===== src/rtl/cascade_arbiter_sync.sv =====
// -----------------------------------------------------------------------------
// cascade_arbiter_sync
//   Synchronous N-way four-phase request arbiter. Merges N requesters into a
//   single four-phase request toward one downstream consumer and publishes the
//   winner as both an index and a one-hot select. MODE picks fixed priority
//   (lowest index wins) or round-robin (first request at/after a rotating
//   pointer). The winner is acknowledged only after downstream has accepted,
//   and arbitration reopens only once both winner and downstream released.
//
// Ports
//   clk_i         rising-edge clock
//   rst_i         synchronous, active-high reset
//   req_in_i      [N]    per-requester level request
//   ack_in_o      [N]    per-requester acknowledge (at most one bit high)
//   req_out_o            merged request to downstream
//   ack_out_i            downstream acknowledge
//   sel_idx_o     [IDXW] index of current winner (held until the next grant)
//   sel_onehot_o  [N]    one-hot winner select, zero while idle
//   proto_err_o          sticky: a winner dropped its request before its ack
//
// All outputs come straight from flops; nothing combinational reaches them
// from an input.
// -----------------------------------------------------------------------------

// Per-requester output cell: registers that lane's select and acknowledge bits.
module cascade_arbiter_sync_lane (
    input  logic clk_i,
    input  logic rst_i,
    input  logic sel_d_i,
    input  logic ack_d_i,
    output logic sel_o,
    output logic ack_o
);
    logic sel_q;
    logic ack_q;

    always_ff @(posedge clk_i) begin
        if (rst_i) begin
            sel_q <= 1'b0;
            ack_q <= 1'b0;
        end else begin
            sel_q <= sel_d_i;
            ack_q <= ack_d_i;
        end
    end

    assign sel_o = sel_q;
    assign ack_o = ack_q;
endmodule

module cascade_arbiter_sync #(
    parameter int N    = 32,
    parameter int MODE = 0,
    parameter int IDXW = $clog2(N)
) (
    input  logic            clk_i,
    input  logic            rst_i,
    input  logic [N-1:0]    req_in_i,
    output logic [N-1:0]    ack_in_o,
    output logic            req_out_o,
    input  logic            ack_out_i,
    output logic [IDXW-1:0] sel_idx_o,
    output logic [N-1:0]    sel_onehot_o,
    output logic            proto_err_o
);
    typedef enum logic [1:0] {
        IDLE  = 2'd0,
        GRANT = 2'd1,
        ACK   = 2'd2
    } state_e;

    state_e          state_q, state_d;
    logic [IDXW-1:0] win_q, win_d;
    logic [IDXW-1:0] ptr_q, ptr_d;
    logic            perr_q, perr_d;
    // The current grant saw its winner drop early; ACK then only waits on
    // downstream so a requester that re-raises cannot wedge the handshake.
    logic            gerr_q, gerr_d;
    logic            req_out_q;
    logic [IDXW-1:0] sel_idx_q;

    logic [IDXW-1:0] pick_c;
    logic [IDXW-1:0] cand_c;
    logic            found_c;

    // Winner search. Fixed priority scans 0..N-1; round-robin scans starting
    // at ptr and wraps, so the first hit is the first request at/after ptr.
    always_comb begin
        pick_c  = '0;
        cand_c  = '0;
        found_c = 1'b0;
        for (int i = 0; i < N; i++) begin
            if (MODE == 1) cand_c = IDXW'((int'(ptr_q) + i) % N);
            else           cand_c = IDXW'(i);
            if (!found_c && req_in_i[cand_c]) begin
                found_c = 1'b1;
                pick_c  = cand_c;
            end
        end
    end

    always_comb begin
        state_d = state_q;
        win_d   = win_q;
        ptr_d   = ptr_q;
        perr_d  = perr_q;
        gerr_d  = gerr_q;
        unique case (state_q)
            IDLE: begin
                if (found_c) begin
                    win_d   = pick_c;
                    gerr_d  = 1'b0;
                    state_d = GRANT;
                end
            end
            GRANT: begin
                if (!req_in_i[win_q]) begin
                    perr_d = 1'b1;
                    gerr_d = 1'b1;
                end
                if (ack_out_i) state_d = ACK;
            end
            ACK: begin
                if (!ack_out_i && (gerr_q || !req_in_i[win_q])) begin
                    state_d = IDLE;
                    if (MODE == 1)
                        ptr_d = (win_q == IDXW'(N-1)) ? '0 : win_q + IDXW'(1);
                end
            end
            default: state_d = IDLE;
        endcase
    end

    always_ff @(posedge clk_i) begin
        if (rst_i) begin
            state_q   <= IDLE;
            win_q     <= '0;
            ptr_q     <= '0;
            perr_q    <= 1'b0;
            gerr_q    <= 1'b0;
            req_out_q <= 1'b0;
            sel_idx_q <= '0;
        end else begin
            state_q   <= state_d;
            win_q     <= win_d;
            ptr_q     <= ptr_d;
            perr_q    <= perr_d;
            gerr_q    <= gerr_d;
            // Outputs are decoded from next state so they appear on the same
            // edge the FSM moves, keeping the 1-cycle request latency.
            req_out_q <= (state_d == GRANT);
            sel_idx_q <= win_d;
        end
    end

    for (genvar g = 0; g < N; g++) begin : g_lane
        logic hit_d;
        assign hit_d = (win_d == IDXW'(g));
        cascade_arbiter_sync_lane u_lane (
            .clk_i   (clk_i),
            .rst_i   (rst_i),
            .sel_d_i (hit_d && (state_d != IDLE)),
            .ack_d_i (hit_d && (state_d == ACK)),
            .sel_o   (sel_onehot_o[g]),
            .ack_o   (ack_in_o[g])
        );
    end

    assign req_out_o   = req_out_q;
    assign sel_idx_o   = sel_idx_q;
    assign proto_err_o = perr_q;
endmodule

===== config.mk =====
export PLATFORM = asap7
export DESIGN_NAME = cascade_arbiter_sync
export DESIGN_NICKNAME = d
export VERILOG_FILES = /design/src/rtl/cascade_arbiter_sync.sv
export SDC_FILE = /design/constraint.sdc
export NUM_CORES = 1
export LEC_CHECK = 0
export ABC_AREA = 1
export BUFFER_PORTS_ARGS = -buffer_cell BUFx2_ASAP7_75t_R
export CORE_UTILIZATION = 34
export CORNER = BC
export DETAILED_ROUTE_END_ITERATION = 7
export HOLD_SLACK_MARGIN = 2.0
export PLACE_DENSITY = 0.59
export SKIP_CTS_REPAIR_TIMING = 1
export SYNTH_ARGS = -nofsm -noshare
export SYNTH_HDL_FRONTEND = slang
export SYNTH_SLANG_ARGS = --single-unit

===== constraint.sdc =====
# times in ps, capacitances in fF
create_clock -name clk_i -period 1030 [get_ports clk_i]
set_clock_uncertainty 5 [all_clocks]
set_input_delay 103 -clock clk_i [delete_from_list [all_inputs] [get_ports clk_i]]
set_output_delay 103 -clock clk_i [all_outputs]
set_load 10 [all_outputs]

==> Word level (Yosys, flattened, before mapping) <==
Cells that the tools add are included.
{ "totals": {"elab_cells": 318, "regBits": 74, "out_inout_bits": 71, "in_bits": 35} }
{ "classes": {"n_eq_ne": 37, "n_mux": 74, "order_cmp": 1, "n_bitwise": 1, "n_reduce_logical": 136} }
{ "ops": {"columns": ["operator", "n"], "rows": [
  ["2-to-1 mux 5 bit", 32],
  ["logical AND 1 bit", 96],
  ["equality test 5 bit, second input constant", 16],
  ["equality test 5 x 4 -> 1 bit, second input constant", 8],
  ["2-to-1 mux 1 bit", 36],
  ["logical NOT 1 bit", 33],
  ["equality test 5 x 3 -> 1 bit, second input constant", 4],
  ["equality test 5 x 2 -> 1 bit, second input constant", 2],
  ["< comparator 5 x 6 -> 1 bit, second input constant", 1],
  ["2-to-1 mux 2 bit", 3],
  ["case mux 2 bit (3 select lines)", 1],
  ["binary-select mux 1 bit (select 5 bit)", 1],
  ["equality test 5 x 1 -> 1 bit, second input constant", 1],
  ["logical NOT 5 bit", 1],
  ["equality test 2 x 1 -> 1 bit, second input constant", 2],
  ["equality test 2 bit, second input constant", 2],
  ["inequality test 2 bit, second input constant", 2],
  ["nonzero test 2 bit", 2],
  ["AND reduction 3 bit", 1],
  ["logical NOT 2 bit", 1],
  ["case mux 1 bit (2 select lines)", 1],
  ["AND reduction 2 bit", 1],
  ["logical OR 1 bit", 1],
  ["inverter 1 bit", 1]
]} }

==> Depth between registers and ports, before layout <==
Gate-level depths: netlist (run 1).
{ "logic_depth": {"word_depth": 98, "mapped_depth": 18, "ltp_nobuf": 17} }

==> Modules after synthesis <==
From an unflattened synthesis (run 1), not the netlist that was laid out.
{ "hier_totals": {"hier_cells": 612, "area_unflattened_um2": 80.146} }
{ "by_module_without_submodules": {"columns": ["mod", "n_inst", "cells_each", "area_each_um2", "seq_area_each_um2"], "rows": [
  ["cascade_arbiter_sync", 1, 356, 45.621, 2.624],
  ["cascade_arbiter_sync_lane", 32, 8, 1.079, 0.583]
]} }

==> Worst setup path after synthesis (run 1) <==
Ideal clock, no wire load.
{ "synth_path": {"path_type": "in2reg", "start": "in req_in_i[10]", "end": "reg g_lane[20].u_lane.sel_q", "setup_ps": 15.2, "path_buffers": 2, "t_required_ps": 1009.8, "slack_ps": 621.9, "arrival_ps": 387.9, "path_stages": 18, "path_cell_list": "INVx1 > NAND3x1 > INVx2 > NAND3x2 > NOR3x2 > NAND3x2 > NOR3x2 > NAND3x2 > NOR2x2 > NAND3x2 > OAI21x1 > NAND2x1 > OAI21x1 > BUFx12f > INVx11 > BUFx12f > NAND3x2 > NOR2x2"} }
{ "synth_via": {"elab_chain_len": 69, "word_cells_on_any_way": 100, "cone_classes": "eq/ne: 1; mux: 51; reduce/logical: 48"} }
{ "synth_rtl": {"columns": ["item", "line", "rtl"], "rows": [
  ["from (decl)", "58", "input logic [N-1:0] req_in_i,"],
  ["logical AND 1 bit", "95", "if (!found_c && req_in_i[cand_c]) begin"],
  ["2-to-1 mux 1 bit", "95", null],
  ["logical NOT 1 bit", "95", null],
  ["logical AND 1 bit", "95", null],
  ["2-to-1 mux 1 bit", "95", null],
  ["logical NOT 1 bit", "95", null],
  ["logical AND 1 bit", "95", null],
  ["2-to-1 mux 1 bit", "95", null],
  ["(+53 left out)", null, null],
  ["2-to-1 mux 1 bit", "95", null],
  ["logical NOT 1 bit", "95", null],
  ["logical AND 1 bit", "95", null],
  ["2-to-1 mux 5 bit / 2-to-1 mux 1 bit (equally long branches)", "95", null],
  ["2-to-1 mux 5 bit / 2-to-1 mux 2 bit (equally long branches)", "110", "if (found_c) begin"],
  ["2-to-1 mux 5 bit / case mux 2 bit (3 select lines) (equally long branches)", "108", "unique case (state_q)"],
  ["equality test 5 bit / nonzero test 2 bit (equally long branches)", "158, 162", null],
  ["logical AND 1 bit *", "162", ".sel_d_i (hit_d && (state_d != IDLE)),"],
  ["to (signal assigned)", "42", "sel_q <= sel_d_i;"],
  ["to (decl)", "34", "logic sel_q;"]
]} }
Mark *: on every way between the ends. The rest lies on a longest branch, timed or not. The select of a mux whose other input is x is not followed.
A chain may end at the register's enable or synchronous reset.

==> results of run 1 <==
==> worst paths after layout <==
check / start / to / cells after the start
max reg2reg: sel_idx_o[0]$_SDFF_PP0_ / g_lane[6].u_lane.sel_o$_SDFF_PP0_ / 15
max: sel_idx_o[0]$_SDFF_PP0_ / g_lane[6].u_lane.sel_o$_SDFF_PP0_ / 15
min reg2reg: proto_err_o$_SDFFE_PP0P_ / proto_err_o$_SDFFE_PP0P_ / 2
min: proto_err_o$_SDFFE_PP0P_ / proto_err_o$_SDFFE_PP0P_ / 2
==> layer usage <==
metal / vias up / track usage, % / routed length, um
M5: 0 / 1.99 / 44
M2: 2057 / 12.8 / 483
M1: 1683 / - / -
M3: 174 / 11.1 / 561
M6: 0 / 0 / 0
M7: - / 0 / 0
M4: 48 / 1.86 / 97
==> logic make-up after synthesis <==
group / share of synthesized area (%)
AOI/OAI and AO/OA: 10.4
buffers and inverters: 17.3
DFF: 31.3
and+or+nand+nor: 41.0
==> area by class of cell <==
cell class              count  area share, %
clock buffers              13           2.12
clock inverters             3          0.334
inverters                 118           7.19
multi-input cells         285           47.1
flip-flops and latches     73           28.7
well taps                 104           4.08
repair buffers            107           10.5
==> worst min-delay path, stage by stage (launching register included) <==
cell      delay (ps)
DFFHQNx1          36
INVx1              7
OA21x2            16
==> flip-flops by register name, summed over array words and instances, names as in the netlist <==
name                 cells
g_lane.u_lane.ack_o     32
g_lane.u_lane.sel_o     32
sel_idx_o                5
gerr_q                   1
proto_err_o              1
req_out_o                1
state_q                  1
==> power groups by stage <==
stage / registers [mW] / clock network [mW] / logic, mW
after floorplan: 0.118 / 0 / 0.100
after CTS: 0.116 / 0.0774 / 0.107
after detailed placement: 0.120 / 0 / 0.107
after global placement: 0.120 / 0 / 0.106
after global routing: 0.116 / 0.0806 / 0.110
final: 0.116 / 0.0767 / 0.106
==> cell usage in the layout, fill, tap and decap left out, drive strengths merged <==
cell / count
OR3: 1
NAND2: 29
OA22: 1
OR2: 2
AND2: 7
AOI21: 9
DFFHQN: 73
BUF: 120
NAND3: 45
OAI21: 12
OA21: 15
AND4: 2
AO21: 24
AND5: 1
AO32: 3
NOR3: 7
AND3: 8
NOR2: 113
OR5: 1
AOI211: 1
AO221: 2
INV: 121
OR4: 2
==> flow_metrics.py, run 1 <==
metrics = {
    "synthesis": {
        "yosysWarnings": 1,
        "synth.distinct_cells": 33,
        "synthArstFlopShare_pct": 0,
        "dominantRegCellSynth": "DFFHQNx1",
        "synth_nets": 590,
        "ys_ff_latch": 73,
        "netlist_area_um2": 68.0,
        "yosysTopAreaCell": "DFFHQNx1",
        "synth.area.top_cells": "DFFHQNx1 31%, NOR2x1 9.9%, NAND3x2 8.1%",
        "seq_area_frac_synth_pct": 31.3,
        "synthTopCellsByCount": "115 x INVx1, 77 x NOR2x1, 73 x BUFx2, 73 x DFFHQNx1, 36 x NOR2x2",
        "synth.most_common_cell": "INVx1",
        "syn_area_per_cell_um2": 0.123,
        "synth_top_cell_area_share_pct": 31.3,
        "synth_cells": 555,
    },
    "floorplan": {
        "die_w_um": 16.1,
        "start_util_pct": 34.4,
        "dieArea_um2": 261,
        "die_y_um": 16.1,
        "rows": 52,
        "io_pins": 106,
        "core-area_um2": 198,
    },
    "finish": {
        "final_cell_area_um2": 74.2,
        "drive_gt1_share_pct": 34.9,
        "fillers": 969,
        "diodes": 0,
        "multi_input_area_um2": 34.9,
        "area_delta_synth_final_pct": 9.15,
        "final_core_util_pct": 37.5,
        "seqCellArea_um2": 21.3,
        "layout.cells.non_filler": 703,
        "fin_nets": 629,
    },
    "route": {
        "viasPerCell": 5.64,
        "num_vias": 3962,
        "drtIter0Drc": 69,
        "antenna_left": 0,
        "wl_mm": 1.19,
        "wl_per_cell_um": 1.69,
        "drcViolationCount": 0,
        "drt_pre_antenna_iters": 4,
    },
    "global_route": {
        "grt_usage_pct": 5.70,
        "grt_pass1_wl_mm": 1.91,
        "grt_overflow_total": 0,
        "grt_max_degree": 34,
        "first_global_vias": 3983,
    },
    "place": {
        "place_inst": 687,
        "gp_congestion": 0.558,
        "dp.final_hpwl_um": 962,
        "pre_cts_slack_ps": 498,
        "place_area_um2": 72.4,
        "port_buffers": 105,
    },
    "clock_network": {
        "cts_tree": "done",
        "cts_root_buf": "BUFx4",
        "htree_levels": 3,
        "insertion_delay_ps": 46,
        "clk_pin_slew_ps": 17,
        "clk_path_buf_depth": 2,
        "cts.sinks": 73,
        "cts_made_buffers": 9,
    },
    "critical_path": {
        "arrival_ps": 543,
        "critPathTopFamily": "buffers and inverters",
        "cp-start-kind": "flop",
        "path_cells": "INVx1 > OA21x2 > AO32x1 > AO21x1 > AOI21x1 > OA21x2 > OR2x2 > AO21x1 > AND3x1 > NAND2x1 > BUFx3 > INVx1 > NOR2x1 > BUFx3 > NOR2x1",
        "crit_buf_inv": 4,
        "crit_required_ps": 1059,
        "end_kind": "flop",
        "path_class": "reg2reg",
        "max_stage_delay_ps": 87,
        "crit_slowest_cell": "INVx1",
        "cp_max_fo": 33,
        "rrSetupSlack_ps": 515,
    },
    "power": {
        "internal_power_mw": 0.180,
        "pwr-share-seq_pct": 38.9,
        "p_switching_mw": 0.119,
        "power_frac_clock_pct": 25.6,
        "p_sw_share_pct": 39.8,
        "power_frac_comb_pct": 35.5,
        "p_leak_nw": 42.2,
        "power.total_mw": 0.299,
        "cellPowerDensity_nw_per_um2": 4030,
        "ir_drop_mv": 1.13,
    },
    "sta": {
        "finalSetupViolations": 0,
        "setup_slack_ps": 515,
        "rsz0062_at_grt": "no",
        "finalMaxSlewViolations": 0,
        "worst_slew_pin_slew_ps": 240,
        "finalCriticalPeriod_ps": 515,
        "max_slew_margin_pct": 25.1,
        "period_share_pct": 50.0,
        "hold_ws_ps": 41.2,
        "clock.fmax_ghz": 1.94,
        "setup-tns-final_ps": 0,
        "hold_violations": 0,
    },
    "min_path": {
        "worstHoldPathType": "reg2reg",
    },
    "job": {
        "maxCapViolCount": 0,
    },
    "run_status": {
        "status": "complete, no violations",
    },
}
Note: power is estimated with default switching activity, not from simulation.
==> run 2, diff against run 1 <==
==> constraint.sdc (replaced) <==
# times in ps, capacitances in fF
create_clock -name clk_i -period 530 [get_ports clk_i]
set_clock_uncertainty 5 [all_clocks]
set_input_delay 53 -clock clk_i [delete_from_list [all_inputs] [get_ports clk_i]]
set_output_delay 53 -clock clk_i [all_outputs]
set_load 10 [all_outputs]
==> flow_metrics.py, run 2 (same netlist as run 1, synthesis figures left out) <==
metrics = {
    "critical_path": {
        "rr_worst_depth": 15,
        "critPathTopFamily": "buffers and inverters",
        "rrSetupSlack_ps": 119,
        "r2r_start": "sel_idx_o[0]$_SDFF_PP0_",
        "crit_buf_inv": 4,
        "r2r-end": "g_lane[15].u_lane.sel_o$_SDFF_PP0_",
        "crit_slowest_cell": "INVx1",
        "path_cells": "BUFx3 > INVx1 > OA21x2 > AO32x1 > AO21x1 > AOI21x1 > OA21x2 > OR2x2 > AO21x1 > AND3x1 > NAND2x1 > INVx1 > NOR2x1 > BUFx3 > NOR2x1",
        "end_kind": "flop",
        "arrival_ps": 439,
        "path_class": "reg2reg",
        "cp-start-kind": "flop",
        "crit_required_ps": 558,
        "max_stage_delay_ps": 65,
        "cp_max_fo": 32,
    },
    "finish": {
        "final_common_cell": "INVx1",
        "layout_common_cells": "115 x INVx1, 106 x BUFx2, 77 x NOR2x1",
        "drive_gt1_share_pct": 35.0,
        "area_delta_synth_final_pct": 8.77,
        "fin_nets": 631,
        "diodes": 0,
        "fillers": 960,
        "layout.cells.non_filler": 704,
        "final_core_util_pct": 37.4,
    },
    "floorplan": {
        "io_pins": 106,
        "start_util_pct": 34.4,
        "rows": 52,
        "core-area_um2": 198,
        "dieArea_um2": 261,
        "die_y_um": 16.1,
        "die_w_um": 16.1,
    },
    "sta": {
        "hold_violations": 0,
        "setup-tns-final_ps": 0,
        "finalCriticalPeriod_ps": 411,
        "finalSetupViolations": 0,
        "worst_slew_pin_slew_ps": 150,
        "clock.fmax_ghz": 2.43,
        "hold_ws_ps": 19.9,
        "finalMaxSlewViolations": 0,
        "rsz0062_at_grt": "no",
        "period_share_pct": 77.5,
        "max_slew_margin_pct": 53.0,
    },
    "route": {
        "viasPerCell": 5.63,
        "m4_length_um": 91,
        "num_vias": 3964,
        "wl_per_cell_um": 1.70,
        "antenna_left": 0,
        "highest_layer": "M5",
        "m3_length_um": 563,
        "drcViolationCount": 0,
        "drt_pre_antenna_iters": 3,
        "drtIter0Drc": 68,
        "wirelength_m2_um": 492,
        "wl_mm": 1.20,
    },
    "power": {
        "ir_drop_mv": 1.62,
        "p_leak_nw": 41.9,
        "cellPowerDensity_nw_per_um2": 7490,
    },
    "place": {
        "port_buffers": 105,
        "dp.final_hpwl_um": 984,
        "gp_congestion": 0.542,
        "place_inst": 689,
    },
    "clock_network": {
        "clk_pin_slew_ps": 17,
        "insertion_delay_ps": 46,
        "htree_levels": 3,
        "cts_root_buf": "BUFx4",
        "cts_made_buffers": 9,
        "clk_path_buf_depth": 2,
        "cts_tree": "done",
        "cts.sinks": 73,
    },
    "min_path": {
        "min_from": "rst_i",
        "hold_depth": 2,
        "worstHoldEndpoint": "sel_idx_o[0]$_SDFF_PP0_",
        "worstHoldPathType": "in2reg",
    },
    "global_route": {
        "grt_overflow_total": 0,
        "first_global_vias": 3925,
        "grt_max_degree": 33,
        "grt_pass1_wl_mm": 1.91,
        "grt_usage_pct": 5.69,
    },
    "run_status": {
        "status": "complete, no violations",
    },
    "job": {
        "maxCapViolCount": 0,
    },
}
-- run 2: area by class of cell --
class | count | area (um^2) | share of cell area (%)
Sequential cell | 73 | 21.3 | 28.8
Clock buffer | 10 | 0.991 | 1.34
Tap cell | 104 | 3.03 | 4.10
Timing Repair Buffer | 109 | 8.00 | 10.8
Inverter | 118 | 5.34 | 7.21
Clock inverter | 5 | 0.394 | 0.532
Multi-Input combinational cell | 285 | 34.9 | 47.2
-- run 2: power by group --
group / total [mW] / internal (mW) / switching [mW]
sequential: 0.223 / 0.219 / 0.00473
combinational: 0.208 / 0.0546 / 0.154
clock: 0.122 / 0.0483 / 0.0739
total: 0.554 / 0.322 / 0.232
-- run 2: worst max-delay path by stage --
stage | startpoint | endpoint | slack [ps] | cells after the start
floorplan | req_in_i[10] | g_lane[20].u_lane.sel_o$_SDFF_PP0_ | 172 | 18
global placement | req_in_i[7] | g_lane[2].u_lane.sel_o$_SDFF_PP0_ | 117 | 17
detailed placement | req_in_i[2] | g_lane[2].u_lane.sel_o$_SDFF_PP0_ | 112 | 17
CTS | sel_idx_o[0]$_SDFF_PP0_ | g_lane[6].u_lane.sel_o$_SDFF_PP0_ | 128 | 15
global route | sel_idx_o[0]$_SDFF_PP0_ | g_lane[6].u_lane.sel_o$_SDFF_PP0_ | 115 | 15
finish | sel_idx_o[0]$_SDFF_PP0_ | g_lane[15].u_lane.sel_o$_SDFF_PP0_ | 119 | 15
-- run 2: through the flow --
stage                     worst slack [ps]  area (um^2)  power [mW]
after floorplan                        172         68.0       0.425
after global placement                 117         72.6       0.440
after detailed placement               112         72.6       0.441
after CTS                              128         74.0       0.558
after global routing                   115         74.0       0.571
final                                  119         74.0       0.554
-- run 2: layer usage --
metal,up-vias,GRT usage [%]
M1,1685,-
M2,2055,12.6
M3,169,11.2
M4,55,1.92
M5,0,2.09
M6,0,0
M7,-,0
==> run 3, diff against run 2 <==
==> constraint.sdc (replaced) <==
# times in ps, capacitances in fF
create_clock -name clk_i -period 420 [get_ports clk_i]
set_clock_uncertainty 5 [all_clocks]
set_input_delay 42 -clock clk_i [delete_from_list [all_inputs] [get_ports clk_i]]
set_output_delay 42 -clock clk_i [all_outputs]
set_load 10 [all_outputs]
==> flow_metrics.py, run 3 (same netlist as run 1, synthesis figures left out) <==
metrics = {
    "run_status": {
        "status": "complete, no violations",
    },
    "place": {
        "port_buffers": 105,
        "gp_congestion": 0.547,
        "pre_cts_slack_ps": 29.1,
        "place_inst": 691,
        "place_area_um2": 72.9,
        "dp.final_hpwl_um": 971,
    },
    "finish": {
        "final_cell_area_um2": 75.4,
        "fin_nets": 633,
        "layout.cells.non_filler": 707,
        "layout_common_cells": "115 x INVx1, 106 x BUFx2, 77 x NOR2x1",
        "final_common_cell": "INVx1",
        "area_delta_synth_final_pct": 10.9,
        "drive_gt1_share_pct": 35.3,
        "fillers": 967,
        "diodes": 0,
    },
    "route": {
        "wl_mm": 1.19,
        "drtIter0Drc": 48,
        "antenna_left": 0,
        "num_vias": 3956,
        "viasPerCell": 5.60,
        "drcViolationCount": 0,
        "wl_per_cell_um": 1.68,
        "drt_pre_antenna_iters": 3,
    },
    "floorplan": {
        "start_util_pct": 34.4,
        "rows": 52,
        "dieArea_um2": 261,
        "die_w_um": 16.1,
        "core-area_um2": 198,
        "io_pins": 106,
        "die_y_um": 16.1,
    },
    "min_path": {
        "worstHoldPathType": "in2reg",
        "hold_depth": 2,
    },
    "sta": {
        "finalMaxSlewViolations": 0,
        "setup_slack_ps": 72.3,
        "max_slew_margin_pct": 61.7,
        "clock.fmax_ghz": 2.88,
        "hold_violations": 0,
        "setup-tns-final_ps": 0,
        "rsz0062_at_grt": "no",
        "finalSetupViolations": 0,
        "finalCriticalPeriod_ps": 348,
        "period_share_pct": 82.8,
        "worst_slew_pin_slew_ps": 122,
    },
    "critical_path": {
        "crit_slowest_cell": "BUFx3",
        "rr_worst_depth": 13,
        "arrival_ps": 376,
        "path_class": "reg2reg",
        "path_cells": "INVx1 > BUFx3 > AO21x1 > OA22x2 > AO21x1 > AOI21x1 > OA21x2 > OR2x2 > AO21x1 > AND3x1 > NAND2x1 > BUFx3 > NOR2x1",
        "cp_max_fo": 32,
        "end_kind": "flop",
        "crit_required_ps": 449,
        "cp-start-kind": "flop",
        "cpMostUsedCell": "AO21x1",
        "max_stage_delay_ps": 45,
    },
    "power": {
        "internal_power_mw": 0.503,
        "cellPowerDensity_nw_per_um2": 10600,
        "p_switching_mw": 0.295,
        "power_frac_clock_pct": 31.3,
        "p_sw_share_pct": 37.0,
        "power.total_mw": 0.798,
        "power_frac_comb_pct": 33.6,
        "ir_drop_mv": 4.04,
        "pwr-share-seq_pct": 35.1,
        "p_leak_nw": 43.5,
    },
    "clock_network": {
        "cts.sinks": 73,
        "insertion_delay_ps": 47,
        "cts_tree": "done",
        "clk_path_buf_depth": 2,
        "cts_made_buffers": 9,
        "clk_pin_slew_ps": 17,
        "htree_levels": 3,
        "cts_root_buf": "BUFx4",
    },
    "global_route": {
        "grt_pass1_wl_mm": 1.93,
        "grt_usage_pct": 5.75,
        "grt_max_degree": 33,
        "grt_overflow_total": 0,
        "first_global_vias": 3943,
    },
    "job": {
        "maxCapViolCount": 0,
    },
}
## run 3: cell count changes in the layout (fill, tap and decap cells not counted)
cell and change:
BUFx6f +2, INVx5 -1, BUFx24 +2, INVx3 -3, BUFx12 +2, BUFx4f +1
## run 3: power by group through the flow
stage | Sequential [mW] | Clock [mW] | Combinational, mW
floorplan | 0.290 | 0 | 0.246
global placement | 0.290 | 0 | 0.268
detailed placement | 0.290 | 0 | 0.270
CTS | 0.280 | 0.253 | 0.270
global route | 0.280 | 0.260 | 0.279
finish | 0.280 | 0.250 | 0.268
## run 3: worst paths after layout
| path | end | slack [ps] | from |
|---|---|---|---|
| min | req_out_o$_SDFF_PP0_ | 9 | rst_i |
| max reg2reg | g_lane[6].u_lane.ack_o$_SDFF_PP0_ | 72 | sel_idx_o[0]$_SDFF_PP0_ |
| min reg2reg | proto_err_o$_SDFFE_PP0P_ | 41 | proto_err_o$_SDFFE_PP0P_ |
| max | g_lane[6].u_lane.ack_o$_SDFF_PP0_ | 72 | sel_idx_o[0]$_SDFF_PP0_ |
## run 3: metal layers
metal	wire length [um]	global-route usage, %
M7	0	0
M2	484	12.9
M3	552	11.2
M6	0	0
M5	52	2.10
M4	95	1.92
## run 3: worst max-delay path: cells and delay by family, from the launching register on
family	cells	cell delay, ps
buffers and inverters	3	119
AO/OA/AOI/OAI	6	92
AND/OR/NAND/NOR	4	58
flip-flops	1	41
## run 3: metrics by stage
| stage | utilization (%) | hold slack (ps) |
|---|---|---|
| 2_1_floorplan | - | 45.4 |
| 3_3_place_gp | 36.8 | 41.3 |
| 3_5_place_dp | 36.8 | 41.2 |
| 4_1_cts | 38.1 | 8.44 |
| 5_1_grt | 38.1 | 7.05 |
| 6_report | 38.1 | 9.38 |
## run 3: final cells by class
cell class | count | area (um^2) | area share [%]
sequential | 73 | 21.3 | 28.2
multi-input combinational | 285 | 34.9 | 46.3
inverter | 118 | 5.34 | 7.08
timing repair buffer | 111 | 8.30 | 11.0
clock inverter | 1 | 0.0729 | 0.0967
tap | 104 | 3.03 | 4.02
clock buffer | 15 | 2.45 | 3.25
